==> config.mk <==
export PLATFORM = ihp-sg13g2
export DESIGN_NAME = m_seq_tx
export DESIGN_NICKNAME = d
export VERILOG_FILES = /design/src/rtl/m_seq_pkg.sv /design/src/rtl/m_seq_lfsr.sv /design/src/rtl/m_seq_tx.sv
export SDC_FILE = /design/constraint.sdc
export NUM_CORES = 1
export LEC_CHECK = 0
export BUFFER_PORTS_ARGS = -buffer_cell sg13g2_buf_2
export CAP_MARGIN = 25
export CORE_ASPECT_RATIO = 1.75
export CORE_MARGIN = 24
export CORE_UTILIZATION = 33
export DETAILED_ROUTE_END_ITERATION = 7
export SYNTH_ARGS = -nofsm -noshare
export SYNTH_HDL_FRONTEND = slang
export SYNTH_HIERARCHICAL = 1
export SYNTH_SLANG_ARGS = --single-unit
==> constraint.sdc <==
create_clock -name clk -period 2.1 [get_ports clk]
set_input_delay 0.42 -clock clk [delete_from_list [all_inputs] [get_ports clk]]
set_output_delay 0.42 -clock clk [all_outputs]
set_load 0.02 [all_outputs]
==> src/rtl/m_seq_pkg.sv <==
// rtl/m_seq_pkg.sv - shared constants and LFSR helpers for the M-sequence transmitter
package m_seq_pkg;

    localparam int unsigned MAX_ORDER = 15;
    localparam int unsigned MIN_DIV   = 2;

    // Maximal-length tap masks; bit n-1 set for tap n.
    function automatic logic [MAX_ORDER-1:0] tap_mask(input int unsigned order);
        case (order)
            3:       tap_mask = 15'h0006;
            4:       tap_mask = 15'h000C;
            5:       tap_mask = 15'h0014;
            6:       tap_mask = 15'h0030;
            7:       tap_mask = 15'h0060;
            8:       tap_mask = 15'h00B8;
            9:       tap_mask = 15'h0110;
            10:      tap_mask = 15'h0240;
            11:      tap_mask = 15'h0500;
            12:      tap_mask = 15'h0829;
            13:      tap_mask = 15'h100D;
            14:      tap_mask = 15'h2015;
            15:      tap_mask = 15'h6000;
            default: tap_mask = '0;
        endcase
    endfunction

    function automatic logic [MAX_ORDER-1:0] lfsr_shift(input logic [MAX_ORDER-1:0] s,
                                                        input int unsigned order);
        logic [MAX_ORDER-1:0] keep;
        logic                 fb;
        keep = MAX_ORDER'((32'd1 << order) - 32'd1);
        fb   = ^(s & tap_mask(order));
        return {s[MAX_ORDER-2:0], fb} & keep;
    endfunction

endpackage

==> src/rtl/m_seq_lfsr.sv <==
// rtl/m_seq_lfsr.sv - Fibonacci LFSR with seed load and all-zero lockup recovery
module m_seq_lfsr
    import m_seq_pkg::*;
#(
    parameter int unsigned      ORDER = 7,
    parameter logic [ORDER-1:0] SEED  = '1
) (
    input  logic             clk,
    input  logic             rst_n,
    input  logic             load,
    input  logic             step,
    output logic [ORDER-1:0] state
);

    logic [ORDER-1:0] state_q;
    logic [ORDER-1:0] state_d;

    always_comb begin
        state_d = state_q;
        if (load) begin
            state_d = SEED;
        end else if (step) begin
            state_d = (state_q == '0) ? SEED
                                      : ORDER'(lfsr_shift(MAX_ORDER'(state_q), ORDER));
        end
    end

    always_ff @(posedge clk or negedge rst_n) begin
        if (!rst_n) begin
            state_q <= SEED;
        end else begin
            state_q <= state_d;
        end
    end

    assign state = state_q;

endmodule

==> src/rtl/m_seq_tx.sv <==
// rtl/m_seq_tx.sv - M-sequence serial transmitter with bit clock, bit strobe and frame sync
module m_seq_tx
    import m_seq_pkg::*;
#(
    parameter int unsigned      ORDER = 7,
    parameter int unsigned      DIV_W = 32,
    parameter logic [ORDER-1:0] SEED  = '1
) (
    input  logic             clk,
    input  logic             rst_n,
    input  logic             en,
    input  logic [DIV_W-1:0] div_cfg,
    output logic             m_out,
    output logic             bit_clk,
    output logic             bit_stb,
    output logic             frame_sync
);

    localparam logic [ORDER-1:0] IDX_LAST = ORDER'((32'd1 << ORDER) - 32'd2);
    localparam logic [DIV_W-1:0] DIV_MIN  = DIV_W'(MIN_DIV);

    logic             en_q, en_d;
    logic [DIV_W-1:0] cnt_q, cnt_d;
    logic [DIV_W-1:0] div_q, div_d;
    logic [ORDER-1:0] idx_q, idx_d;
    logic             m_out_q, m_out_d;
    logic             bit_clk_q, bit_clk_d;
    logic             bit_stb_q, bit_stb_d;
    logic             frame_sync_q, frame_sync_d;

    logic             lfsr_load;
    logic             lfsr_step;
    logic [ORDER-1:0] lfsr_state;
    logic [ORDER-1:0] nxt_state;
    logic [DIV_W-1:0] div_eff;

    m_seq_lfsr #(
        .ORDER (ORDER),
        .SEED  (SEED)
    ) u_lfsr (
        .clk   (clk),
        .rst_n (rst_n),
        .load  (lfsr_load),
        .step  (lfsr_step),
        .state (lfsr_state)
    );

    always_comb begin
        en_d         = en;
        cnt_d        = cnt_q;
        div_d        = div_q;
        idx_d        = idx_q;
        m_out_d      = m_out_q;
        bit_clk_d    = bit_clk_q;
        bit_stb_d    = 1'b0;
        frame_sync_d = 1'b0;
        lfsr_load    = 1'b0;
        lfsr_step    = 1'b0;
        div_eff      = (div_cfg < DIV_MIN) ? DIV_MIN : div_cfg;
        // m_out is registered alongside the LFSR, so predict the MSB it will hold after the step.
        nxt_state    = (lfsr_state == '0) ? SEED
                                          : ORDER'(lfsr_shift(MAX_ORDER'(lfsr_state), ORDER));

        if (!en) begin
            cnt_d     = '0;
            idx_d     = '0;
            m_out_d   = 1'b0;
            bit_clk_d = 1'b0;
            lfsr_load = 1'b1;
        end else if (!en_q) begin
            cnt_d        = '0;
            idx_d        = '0;
            div_d        = div_eff;
            lfsr_load    = 1'b1;
            m_out_d      = SEED[ORDER-1];
            bit_clk_d    = 1'b1;
            bit_stb_d    = 1'b1;
            frame_sync_d = 1'b1;
        end else if (cnt_q == div_q - 1'b1) begin
            cnt_d        = '0;
            idx_d        = (idx_q == IDX_LAST) ? '0 : idx_q + 1'b1;
            div_d        = div_eff;
            lfsr_step    = 1'b1;
            m_out_d      = nxt_state[ORDER-1];
            bit_clk_d    = 1'b1;
            bit_stb_d    = 1'b1;
            frame_sync_d = (idx_q == IDX_LAST);
        end else begin
            cnt_d     = cnt_q + 1'b1;
            bit_clk_d = (cnt_d < (div_q >> 1));
        end
    end

    always_ff @(posedge clk or negedge rst_n) begin
        if (!rst_n) begin
            en_q         <= 1'b0;
            cnt_q        <= '0;
            div_q        <= DIV_MIN;
            idx_q        <= '0;
            m_out_q      <= 1'b0;
            bit_clk_q    <= 1'b0;
            bit_stb_q    <= 1'b0;
            frame_sync_q <= 1'b0;
        end else begin
            en_q         <= en_d;
            cnt_q        <= cnt_d;
            div_q        <= div_d;
            idx_q        <= idx_d;
            m_out_q      <= m_out_d;
            bit_clk_q    <= bit_clk_d;
            bit_stb_q    <= bit_stb_d;
            frame_sync_q <= frame_sync_d;
        end
    end

    assign m_out      = m_out_q;
    assign bit_clk    = bit_clk_q;
    assign bit_stb    = bit_stb_q;
    assign frame_sync = frame_sync_q;

endmodule

==> flow_summary_export.csv, run 1 <==
group,metric,value,unit
global_routing,grt_pass1_vias,5784,
flow_run,drv_cap,0,
global_routing,grt_pass1_wl,40400,µm
floorplan,coreArea,33800,µm²
synth,netlist_area,11300,µm²
clocking,clk_pin_slew,30,ps
placement,dp_hpwl,21900,µm
global_routing,gr-usage-all-layers,6.53,%
floorplan,die_x,188,µm
power_and_ir_drop,fin_total_pwr,0.00464,W
floorplan,initial_core_util,33.4,%
run_status,status,"finished with violations",
drt,vias,6268,
critical_path,path_delay_family,"simple AND/OR/NAND/NOR gates",
synth,yosysSeqAreaShare,36.0,%
timing,skew,5.87,ps
clocking,numClockSinks,83,
clocking,clock_latency,300,ps
global_routing,gr-total-overflow,0,
synth,syn_area_per_cell,14.7,µm²
cells_and_area,antenna-diode-count,0,
power_and_ir_drop,power_density,333,nW/µm²
critical_path,critPathSlowestCell,"nor4_2",
clocking,numCtsBuffers,17,
floorplan,rows,64,
placement,gp_congestion,0.498,
critical_path,crit_fanout,5,
timing,hold_viol,0,
clocking,cts_tree,"built",
drt,wl_per_cell,27.2,µm
timing,min_period,2220,ps
global_routing,antenna_found_initial,0,
timing,max_freq,449,MHz
critical_path,path_cells,"nor4_2, nand4_1, buf_2, or4_1, mux2_1, o21ai_1, nand4_1, nor4_2, buf_2, nor2b_2, nand2b_2, buf_8, buf_4, mux2_1",
clocking,root_buffer,"buf_8",
cells_and_area,instances_no_fill,985,
drt,drc,0,
drt,drtAntennaViolNets,0,
drt,wl_metal2,15800,µm
critical_path,cp.required,2280,ps
drt,route.metal4.wl,2640,µm
critical_path,critPathArrivalTime,2410,ps
placement,portBuffers,38,
timing,worst_pin_slew,329,ps
clocking,holdBufCountCts,0,
timing,post-route-worst-setup-slack,-125,ps
timing,rsz0062_at_grt,"yes",
drt,first_pass_iters,5,
cells_and_area,layout_common_cells,"170 x buf_1, 80 x dfrbpq_1, 61 x buf_2",
timing,drv_slew,0,
placement,dp.cells,937,
power_and_ir_drop,ir_drop,18.6,mV
clocking,htree_levels,4,
cells_and_area,nets,1009,
cells_and_area,mostFrequentLayoutCell,"buf_1",
worst_hold_path,hold_class,"in2reg",
timing,relSlewSlack,86.9,%
drt,drt_iter0_markers,634,
cells_and_area,drive_above_1_share,15.5,%
timing,fin_crit_sh,106,%
floorplan,fp.dieH,293,µm
drt,top_layer,"Metal5",
critical_path,max_stage_delay,230,ps
synth,synth-seq-cells,83,
global_routing,grt_max_degree,17,
synth,synth_nets,806,
floorplan,dieArea,55000,µm²
run_status,violations,"fanout limit, setup timing",
cells_and_area,syn_to_final_growth,23.3,%
synth,yosysUniqueCellTypes,35,
critical_path,critPathBufInv,4,
synth,yosys_warnings,4,
floorplan,tapCellCount,0,
critical_path,critPathCaptureType,"flop",
floorplan,ios,39,
critical_path,start_kind,"flop",
timing,setup_viol,68,
timing,drv_fanout,1,
drt,wirelength,26800,µm
clocking,clockBufferDepth,2,
synth,syn-instance-count,771,
drt,vias_per_cell,6.36,
drt,wl_metal3,8350,µm
synth,ys.flop_type,"dfrbpq_1",
power_and_ir_drop,p_leak,1310,nW
cells_and_area,nFillCells,2161,
critical_path,critical_path_class,"reg2reg",
## metal layers
layer,up-vias,global-route usage [%]
Metal1,3170,-
Metal2,2807,19.8
Metal3,287,7.10
Metal4,4,0.885
Metal5,-,0
## sequential cells by signal, indices dropped and copies added, names as in the netlist
register and count:
en_q 1, m_out 1, idx_q 7, bit_clk 1, cnt_q 32, frame_sync 1
div_q 32, u_lfsr/state 7, bit_stb 1
## where the power goes
| group | total, W | switching [W] | internal [W] |
|---|---|---|---|
| clock network | 0.00171 | 0.000545 | 0.00116 |
| registers | 0.00230 | 0.0000609 | 0.00224 |
| logic | 0.000636 | 0.000333 | 0.000303 |
| total | 0.00464 | 0.000939 | 0.00370 |
## what timing repair did
item,CTS,global route
setup endpoints to repair,76,82
resized for setup,20,44
setup buffers,12,8
pin swaps,19,24
## metrics by stage
| step | utilization (%) | instance area [µm²] | setup WS [ps] | hold slack [ps] | TNS (ps) |
|---|---|---|---|---|---|
| after floorplan | - | 11300 | -20.7 | 289 | -552 |
| after global placement | 37.1 | 12500 | -114 | 317 | -5390 |
| after detailed placement | 37.1 | 12500 | -140 | 321 | -6140 |
| after CTS | 40.2 | 13600 | -66.2 | 226 | -1760 |
| after global routing | 41.2 | 13900 | -226 | 221 | -13070 |
| final | 41.2 | 13900 | -125 | 252 | -4620 |
## final timing paths
kind | from | to | slack (ps) | cells after the start
max reg2reg | div_q[13]$_DFFE_PN0P_ | div_q[6]$_DFFE_PN0P_ | -120 | 14
max | div_q[13]$_DFFE_PN0P_ | div_q[6]$_DFFE_PN0P_ | -120 | 14
min | en | en_q$_DFF_PN0_ | 250 | 1
min in group asynchronous | rst_n | cnt_q[3]$_DFF_PN0_ | 360 | 1
max in group asynchronous | rst_n | div_q[17]$_DFFE_PN0P_ | 1130 | 3
min reg2reg | idx_q[6]$_DFFE_PN0P_ | idx_q[6]$_DFFE_PN0P_ | 340 | 2
## cells in the mapped netlist (23+ instances only)
master | count | share of area [%]
a21oi_1 | 33 | 2.6
buf_1 | 44 | 2.8
dfrbpq_1 | 83 | 36
inv_1 | 37 | 1.8
mux2_1 | 46 | 7.4
nand2_1 | 56 | 3.6
nand2b_1 | 23 | 1.8
nand3_1 | 29 | 2.3
nor2_1 | 66 | 4.2
nor3_1 | 24 | 1.9
nor4_1 | 33 | 3.2
o21ai_1 | 51 | 4.1
xnor2_1 | 34 | 4.4
## layout make-up
cell class	count	area, µm²	share of cell area [%]
Clock buffer	17	749	5.38
Timing Repair Buffer	259	2440	17.5
Multi-Input combinational cell	576	6390	45.9
Inverter	37	203	1.46
Clock inverter	13	70.8	0.508
Sequential cell	83	4070	29.2
## cells by family after synthesis
group	synth area share, %
AND/OR/NAND/NOR	30.9
AO/OA/AOI/OAI	10.0
buffers and inverters	8.88
XOR/XNOR	6.81
multiplexers	7.39
flip-flops	36.0
Power figures use the tool's default switching activity.
==> run 2, diff against run 1 <==
==> constraint.sdc (replaced) <==
create_clock -name clk -period 2.1 [get_ports clk]
set_input_delay 0.105 -clock clk [delete_from_list [all_inputs] [get_ports clk]]
set_output_delay 0.105 -clock clk [all_outputs]
set_load 0.02 [all_outputs]
==> flow_summary_export.csv, run 2 (same netlist as run 1, synthesis figures left out) <==
group,metric,value,unit
run_status,status,"finished with violations",
run_status,violations,"fanout limit, setup timing",
critical_path,critical_path_class,"reg2reg",
cells_and_area,drive_above_1_share,15.0,%
drt,drt_iter0_markers,474,
power_and_ir_drop,fin_total_pwr,0.00467,W
floorplan,coreArea,33800,µm²
cells_and_area,mostFrequentLayoutCell,"buf_1",
cells_and_area,final_cell_area,14100,µm²
clocking,root_buffer,"buf_8",
cells_and_area,largestRegisters,"cnt_q: 32 flops, div_q: 32 flops",
critical_path,max_stage_delay,200,ps
drt,route.metal4.wl,2310,µm
global_routing,grt_pass1_wl,40000,µm
floorplan,ios,39,
global_routing,gr-total-overflow,0,
critical_path,cp_common_cell,"nor4_2",
cells_and_area,multi_input_area,6360,µm²
drt,wl_metal3,8330,µm
cells_and_area,nFillCells,2115,
placement,placed_area,12500,µm²
timing,drv_slew,0,
drt,wirelength,26800,µm
drt,wl_metal2,16100,µm
clocking,clock_latency,300,ps
timing,relSlewSlack,87.9,%
timing,post-route-worst-setup-slack,-94.5,ps
global_routing,grt_max_degree,17,
cells_and_area,instances_no_fill,994,
global_routing,grt_pass1_vias,5703,
timing,fin_crit_sh,104,%
drt,first_pass_iters,7,
floorplan,tapCellCount,0,
cells_and_area,layout_common_cells,"157 x buf_1, 80 x dfrbpq_1, 65 x buf_2",
drt,drtAntennaViolNets,0,
placement,dp_hpwl,21700,µm
clocking,htree_levels,4,
critical_path,critPathCaptureType,"flop",
floorplan,initial_core_util,33.4,%
drt,vias,6211,
timing,fin_setup_tns,-2050,ps
floorplan,fp.dieH,293,µm
critical_path,critPathArrivalTime,2380,ps
floorplan,die_x,188,µm
worst_hold_path,hold_class,"in2reg",
power_and_ir_drop,ir_drop,7.69,mV
timing,worst_pin_slew,305,ps
clocking,numClockSinks,83,
cells_and_area,antenna-diode-count,0,
clocking,numCtsBuffers,17,
global_routing,gr-usage-all-layers,6.48,%
timing,whs,24.8,ps
cells_and_area,nets,1018,
critical_path,path_cells,"nor4_2, nand2_1, buf_4, nor4_2, mux2_1, a221oi_1, buf_2, nand4_1, nor4_2, buf_2, nor2b_2, buf_8, nand4_1, o21ai_1, nor2_1",
flow_run,drv_cap,0,
timing,rsz0062_at_grt,"yes",
drt,vias_per_cell,6.25,
drt,wl_per_cell,26.9,µm
power_and_ir_drop,power_density,332,nW/µm²
power_and_ir_drop,p_leak,1310,nW
critical_path,critPathSlowestCell,"dfrbpq_1",
global_routing,antenna_found_initial,0,
clocking,clockBufferDepth,2,
critical_path,cp.required,2280,ps
cells_and_area,syn_to_final_growth,24.4,%
timing,setup_viol,61,
clocking,clk_pin_slew,30,ps
placement,gp_congestion,0.493,
floorplan,rows,64,
drt,drc,0,
timing,drv_fanout,1,
floorplan,dieArea,55000,µm²
critical_path,start_kind,"flop",
timing,max_freq,456,MHz
timing,hold_viol,0,
critical_path,crit_fanout,7,
clocking,cts_tree,"built",
cells_and_area,seqCellArea,4070,µm²
critical_path,reg2reg_setup_slack,-90,ps
placement,dp.cells,929,
placement,portBuffers,38,
timing,skew,4.27,ps
timing,min_period,2190,ps
drt,top_layer,"Metal5",
-- run 2: changes by cell type in the layout (fill, tap and decap cells not counted), sizes merged --
cell	before	now
dlygate4sd3	0	22
buf	276	263
-- run 2: routing by layer --
metal | vias up | GRT usage, %
Metal5 | - | 0
Metal4 | 2 | 0.869
Metal3 | 251 | 7.06
Metal2 | 2776 | 19.7
Metal1 | 3182 | -
-- run 2: through the flow --
stage / util [%] / worst slack (ps)
2_1_floorplan: - / -20.7
3_3_place_gp: 36.9 / -125
3_5_place_dp: 36.9 / -146
4_1_cts: 40.6 / -57.7
5_1_grt: 41.6 / -219
6_report: 41.6 / -94.5
-- run 2: final timing paths --
kind | startpoint | endpoint | cells past startpoint
worst min-delay path | div_cfg[11] | div_q[11]$_DFFE_PN0P_ | 2
min in group asynchronous | rst_n | idx_q[1]$_DFFE_PN0P_ | 1
worst max-delay path | div_q[6]$_DFFE_PN0P_ | u_lfsr/state[2]$_DFFE_PN1P_ | 15
worst max register to register | div_q[6]$_DFFE_PN0P_ | u_lfsr/state[2]$_DFFE_PN1P_ | 15
max in group asynchronous | rst_n | div_q[17]$_DFFE_PN0P_ | 4
worst min register to register | idx_q[6]$_DFFE_PN0P_ | idx_q[6]$_DFFE_PN0P_ | 2
-- run 2: what timing repair did --
item / CTS / global route
hold buffers: 15 / 7
setup buffers: 11 / 4
endpoints found under the hold margin: 15 / 7
resized for setup: 15 / 37
endpoints found under the setup margin: 76 / 82
pin swaps: 14 / 15
-- run 2: critical path, delay by kind of cell (launching register included) --
kind            cells  cell delay [ps]
compound gates      2              230
buf+inv             4              450
flops               1              200
mux                 1              190
simple gates        8              990
-- run 2: report_power, final --
group          internal, W  switching (W)
Combinational     0.000316       0.000335
Sequential         0.00224      0.0000616
Clock              0.00116       0.000551
-- run 2: area by class of cell --
class / instances / share of cell area, %
multi-input cells: 576 / 45.3
flip-flops and latches: 83 / 29.0
repair buffers: 268 / 18.5
clock buffers: 17 / 5.33
inverters: 37 / 1.48
clock inverters: 13 / 0.503
==> run 3, diff against run 2 <==
--- a/config.mk
+++ b/config.mk
@@ -9,9 +9,9 @@
 export CAP_MARGIN = 25
 export CORE_ASPECT_RATIO = 1.75
 export CORE_MARGIN = 24
-export CORE_UTILIZATION = 33
+export CORE_UTILIZATION = 55
 export DETAILED_ROUTE_END_ITERATION = 7
+export PLACE_DENSITY = 0.77
 export SYNTH_ARGS = -nofsm -noshare
 export SYNTH_HDL_FRONTEND = slang
-export SYNTH_HIERARCHICAL = 1
 export SYNTH_SLANG_ARGS = --single-unit
==> flow_summary_export.csv, run 3 <==
group,metric,value,unit
drt,wirelength,26000,µm
global_routing,grt_pass1_wl,39100,µm
floorplan,ios,39,
worst_hold_path,hp-start,"div_cfg[2]",
clocking,htree_levels,4,
drt,drtAntennaViolNets,0,
cells_and_area,seqCellArea,4070,µm²
critical_path,cp.required,2280,ps
clocking,clockBufferDepth,2,
synth,yosys.area.top_type,"dfrbpq_1",
placement,dp.cells,827,
power_and_ir_drop,p_leak,510,nW
placement,pre_cts_slack,-71.6,ps
floorplan,dieArea,36700,µm²
cells_and_area,antenna-diode-count,0,
power_and_ir_drop,power_density,351,nW/µm²
cells_and_area,nets,918,
run_status,status,"finished with violations",
critical_path,rr_endpoint,"idx_q[5]$_DFFE_PN0P_",
timing,post-route-worst-setup-slack,-28.6,ps
drt,route.metal4.wl,3480,µm
drt,drt_iter0_markers,666,
worst_hold_path,whs_endpoint,"div_q[2]$_DFFE_PN0P_",
synth,yosysMostFrequentCell,"dfrbpq_1",
synth,syn_area_per_cell,15.0,µm²
critical_path,critPathSlowestCell,"dfrbpq_1",
synth,netlist_area,11100,µm²
timing,min_period,2130,ps
critical_path,path_cells,"nor4_1, nand4_1, buf_2, nor3_2, nand4_1, nand3b_1, nand4_1, buf_2, o21ai_1, buf_2, buf_2, nand4_1, nand2b_1",
global_routing,antenna_found_initial,0,
drt,first_pass_iters,5,
cells_and_area,multi_input_area,6140,µm²
clocking,clk_pin_slew,30,ps
critical_path,start_kind,"flop",
timing,drv_slew,0,
power_and_ir_drop,ir_drop,7.53,mV
floorplan,coreArea,19800,µm²
critical_path,crit_fanout,8,
placement,dp_hpwl,20300,µm
floorplan,die_x,155,µm
timing,setup_viol,25,
synth,yosys_warnings,1,
synth,syn-instance-count,739,
run_status,violations,"fanout limit, setup timing",
timing,hold_viol,0,
floorplan,tapCellCount,0,
floorplan,fp.dieH,236,µm
clocking,root_buffer,"buf_8",
timing,worst_pin_slew,263,ps
critical_path,max_stage_delay,210,ps
synth,synth_nets,774,
drt,vias,6276,
critical_path,r2r-start,"div_q[17]$_DFFE_PN0P_",
flow_run,drv_cap,0,
global_routing,gr-total-overflow,0,
timing,whs,16.6,ps
drt,drc,0,
clocking,numClockSinks,83,
timing,drv_fanout,1,
power_and_ir_drop,fin_total_pwr,0.00464,W
timing,skew,3.74,ps
global_routing,grt_max_degree,17,
timing,rsz0062_at_grt,"yes",
critical_path,critPathArrivalTime,2310,ps
drt,wl_metal2,13800,µm
timing,fin_crit_sh,101,%
placement,portBuffers,38,
drt,wl_metal3,8680,µm
critical_path,critical_path_class,"reg2reg",
cells_and_area,syn_to_final_growth,19.0,%
clocking,cts_tree,"built",
synth,synth_top_area_share,36.6,%
timing,max_freq,470,MHz
cells_and_area,drive_above_1_share,14.2,%
critical_path,critPathCaptureType,"flop",
drt,wl_per_cell,29.1,µm
clocking,clock_latency,300,ps
global_routing,gr-usage-all-layers,9.55,%
cells_and_area,instances_no_fill,894,
timing,relSlewSlack,89.5,%
timing,fin_setup_tns,-302,ps
synth,ys.flop_type,"dfrbpq_1",
global_routing,grt_pass1_vias,5636,
floorplan,rows,49,
placement,gp_congestion,0.529,
clocking,numCtsBuffers,17,
critical_path,reg2reg_setup_slack,-30,ps
worst_hold_path,hold_depth,2,
synth,yosysSeqAreaShare,36.6,%
synth,synth_common_cells,"83 x dfrbpq_1, 66 x nor2_1, 53 x mux2_1",
critical_path,reg2reg_depth,13,
cells_and_area,mostFrequentLayoutCell,"buf_1",
worst_hold_path,hold_class,"in2reg",
drt,vias_per_cell,7.02,
synth,synth-seq-cells,83,
cells_and_area,layout_common_cells,"110 x buf_1, 79 x dfrbpq_1, 60 x nor2_1",
synth,yosysUniqueCellTypes,34,
cells_and_area,largestRegisters,"cnt_q: 32 flops, div_q: 32 flops",
floorplan,initial_core_util,56.0,%
synth,yosys-top-cells-area,"dfrbpq_1 37%, mux2_1 8.7%, xnor2_1 4.4%, nor2_1 4.3%, nand3_1 3.3%",
cells_and_area,nFillCells,934,
## run 3: layout make-up
| type | count | share of cell area, % |
|---|---|---|
| flip-flops and latches | 83 | 30.8 |
| inverters | 39 | 1.61 |
| multi-input cells | 540 | 46.5 |
| clock inverters | 13 | 0.535 |
| repair buffers | 202 | 14.9 |
| clock buffers | 17 | 5.67 |
## run 3: metrics by stage
step	instance area (µm²)	utilization, %
6_report	13200	66.7
5_1_grt	13200	66.7
4_1_cts	12900	64.9
3_5_place_dp	11700	58.9
3_3_place_gp	11700	58.9
2_1_floorplan	11100	-
## run 3: logic make-up (layout without fill, tap and decap cells)
kind of cell           Yosys count  in the layout  synth area share [%]
AO/OA/AOI/OAI                   96             96                  8.95
XOR/XNOR                        57             57                  7.45
buffers and inverters          116            271                  9.20
flip-flops                      83             83                  36.6
multiplexers                    53             53                  8.66
AND/OR/NAND/NOR                334            334                  29.1
## run 3: report_power, final
part	switching [W]	total, W	internal [W]
Sequential	0.0000509	0.00230	0.00225
Combinational	0.000348	0.000637	0.000289
Clock	0.000545	0.00170	0.00116
## run 3: layer usage
layer | GRT usage (%) | vias to the layer above | part of all wire (%)
Metal5 | 0 | - | 0.050
Metal4 | 1.69 | 6 | 13
Metal3 | 11.0 | 453 | 33
Metal2 | 27.7 | 2878 | 53
Metal1 | - | 2939 | -
## run 3: repair_timing
item	in CTS	in global routing
endpoints found under the setup margin	41	74
pin swaps	2	30
hold endpoints to repair	17	0
gates resized for setup	7	38
setup buffers	3	18
hold buffers	17	0
## run 3: worst max-delay path: cells and delay by family, from the launching register on
family                 cells  cell delay, ps
AND/OR/NAND/NOR            8            1090
AO/OA/AOI/OAI              1             160
buffers and inverters      4             560
flip-flops                 1             210
## run 3: worst max path at each step
| stage | from | end | slack (ps) | cells after the start |
|---|---|---|---|---|
| 2_1_floorplan | div_q[2]$_DFFE_PN0P_ | div_q[20]$_DFFE_PN0P_ | 10 | 15 |
| 3_3_place_gp | cnt_q[1]$_DFF_PN0_ | bit_clk$_DFF_PN0_ | -10 | 11 |
| 3_5_place_dp | div_q[11]$_DFFE_PN0P_ | u_lfsr.state[4]$_DFFE_PN1P_ | -70 | 14 |
| 4_1_cts | div_q[0]$_DFFE_PN0P_ | idx_q[5]$_DFFE_PN0P_ | 0.4 | 14 |
| 5_1_grt | div_q[16]$_DFFE_PN0P_ | u_lfsr.state[2]$_DFFE_PN1P_ | -180 | 12 |
| 6_report | div_q[17]$_DFFE_PN0P_ | idx_q[5]$_DFFE_PN0P_ | -30 | 13 |
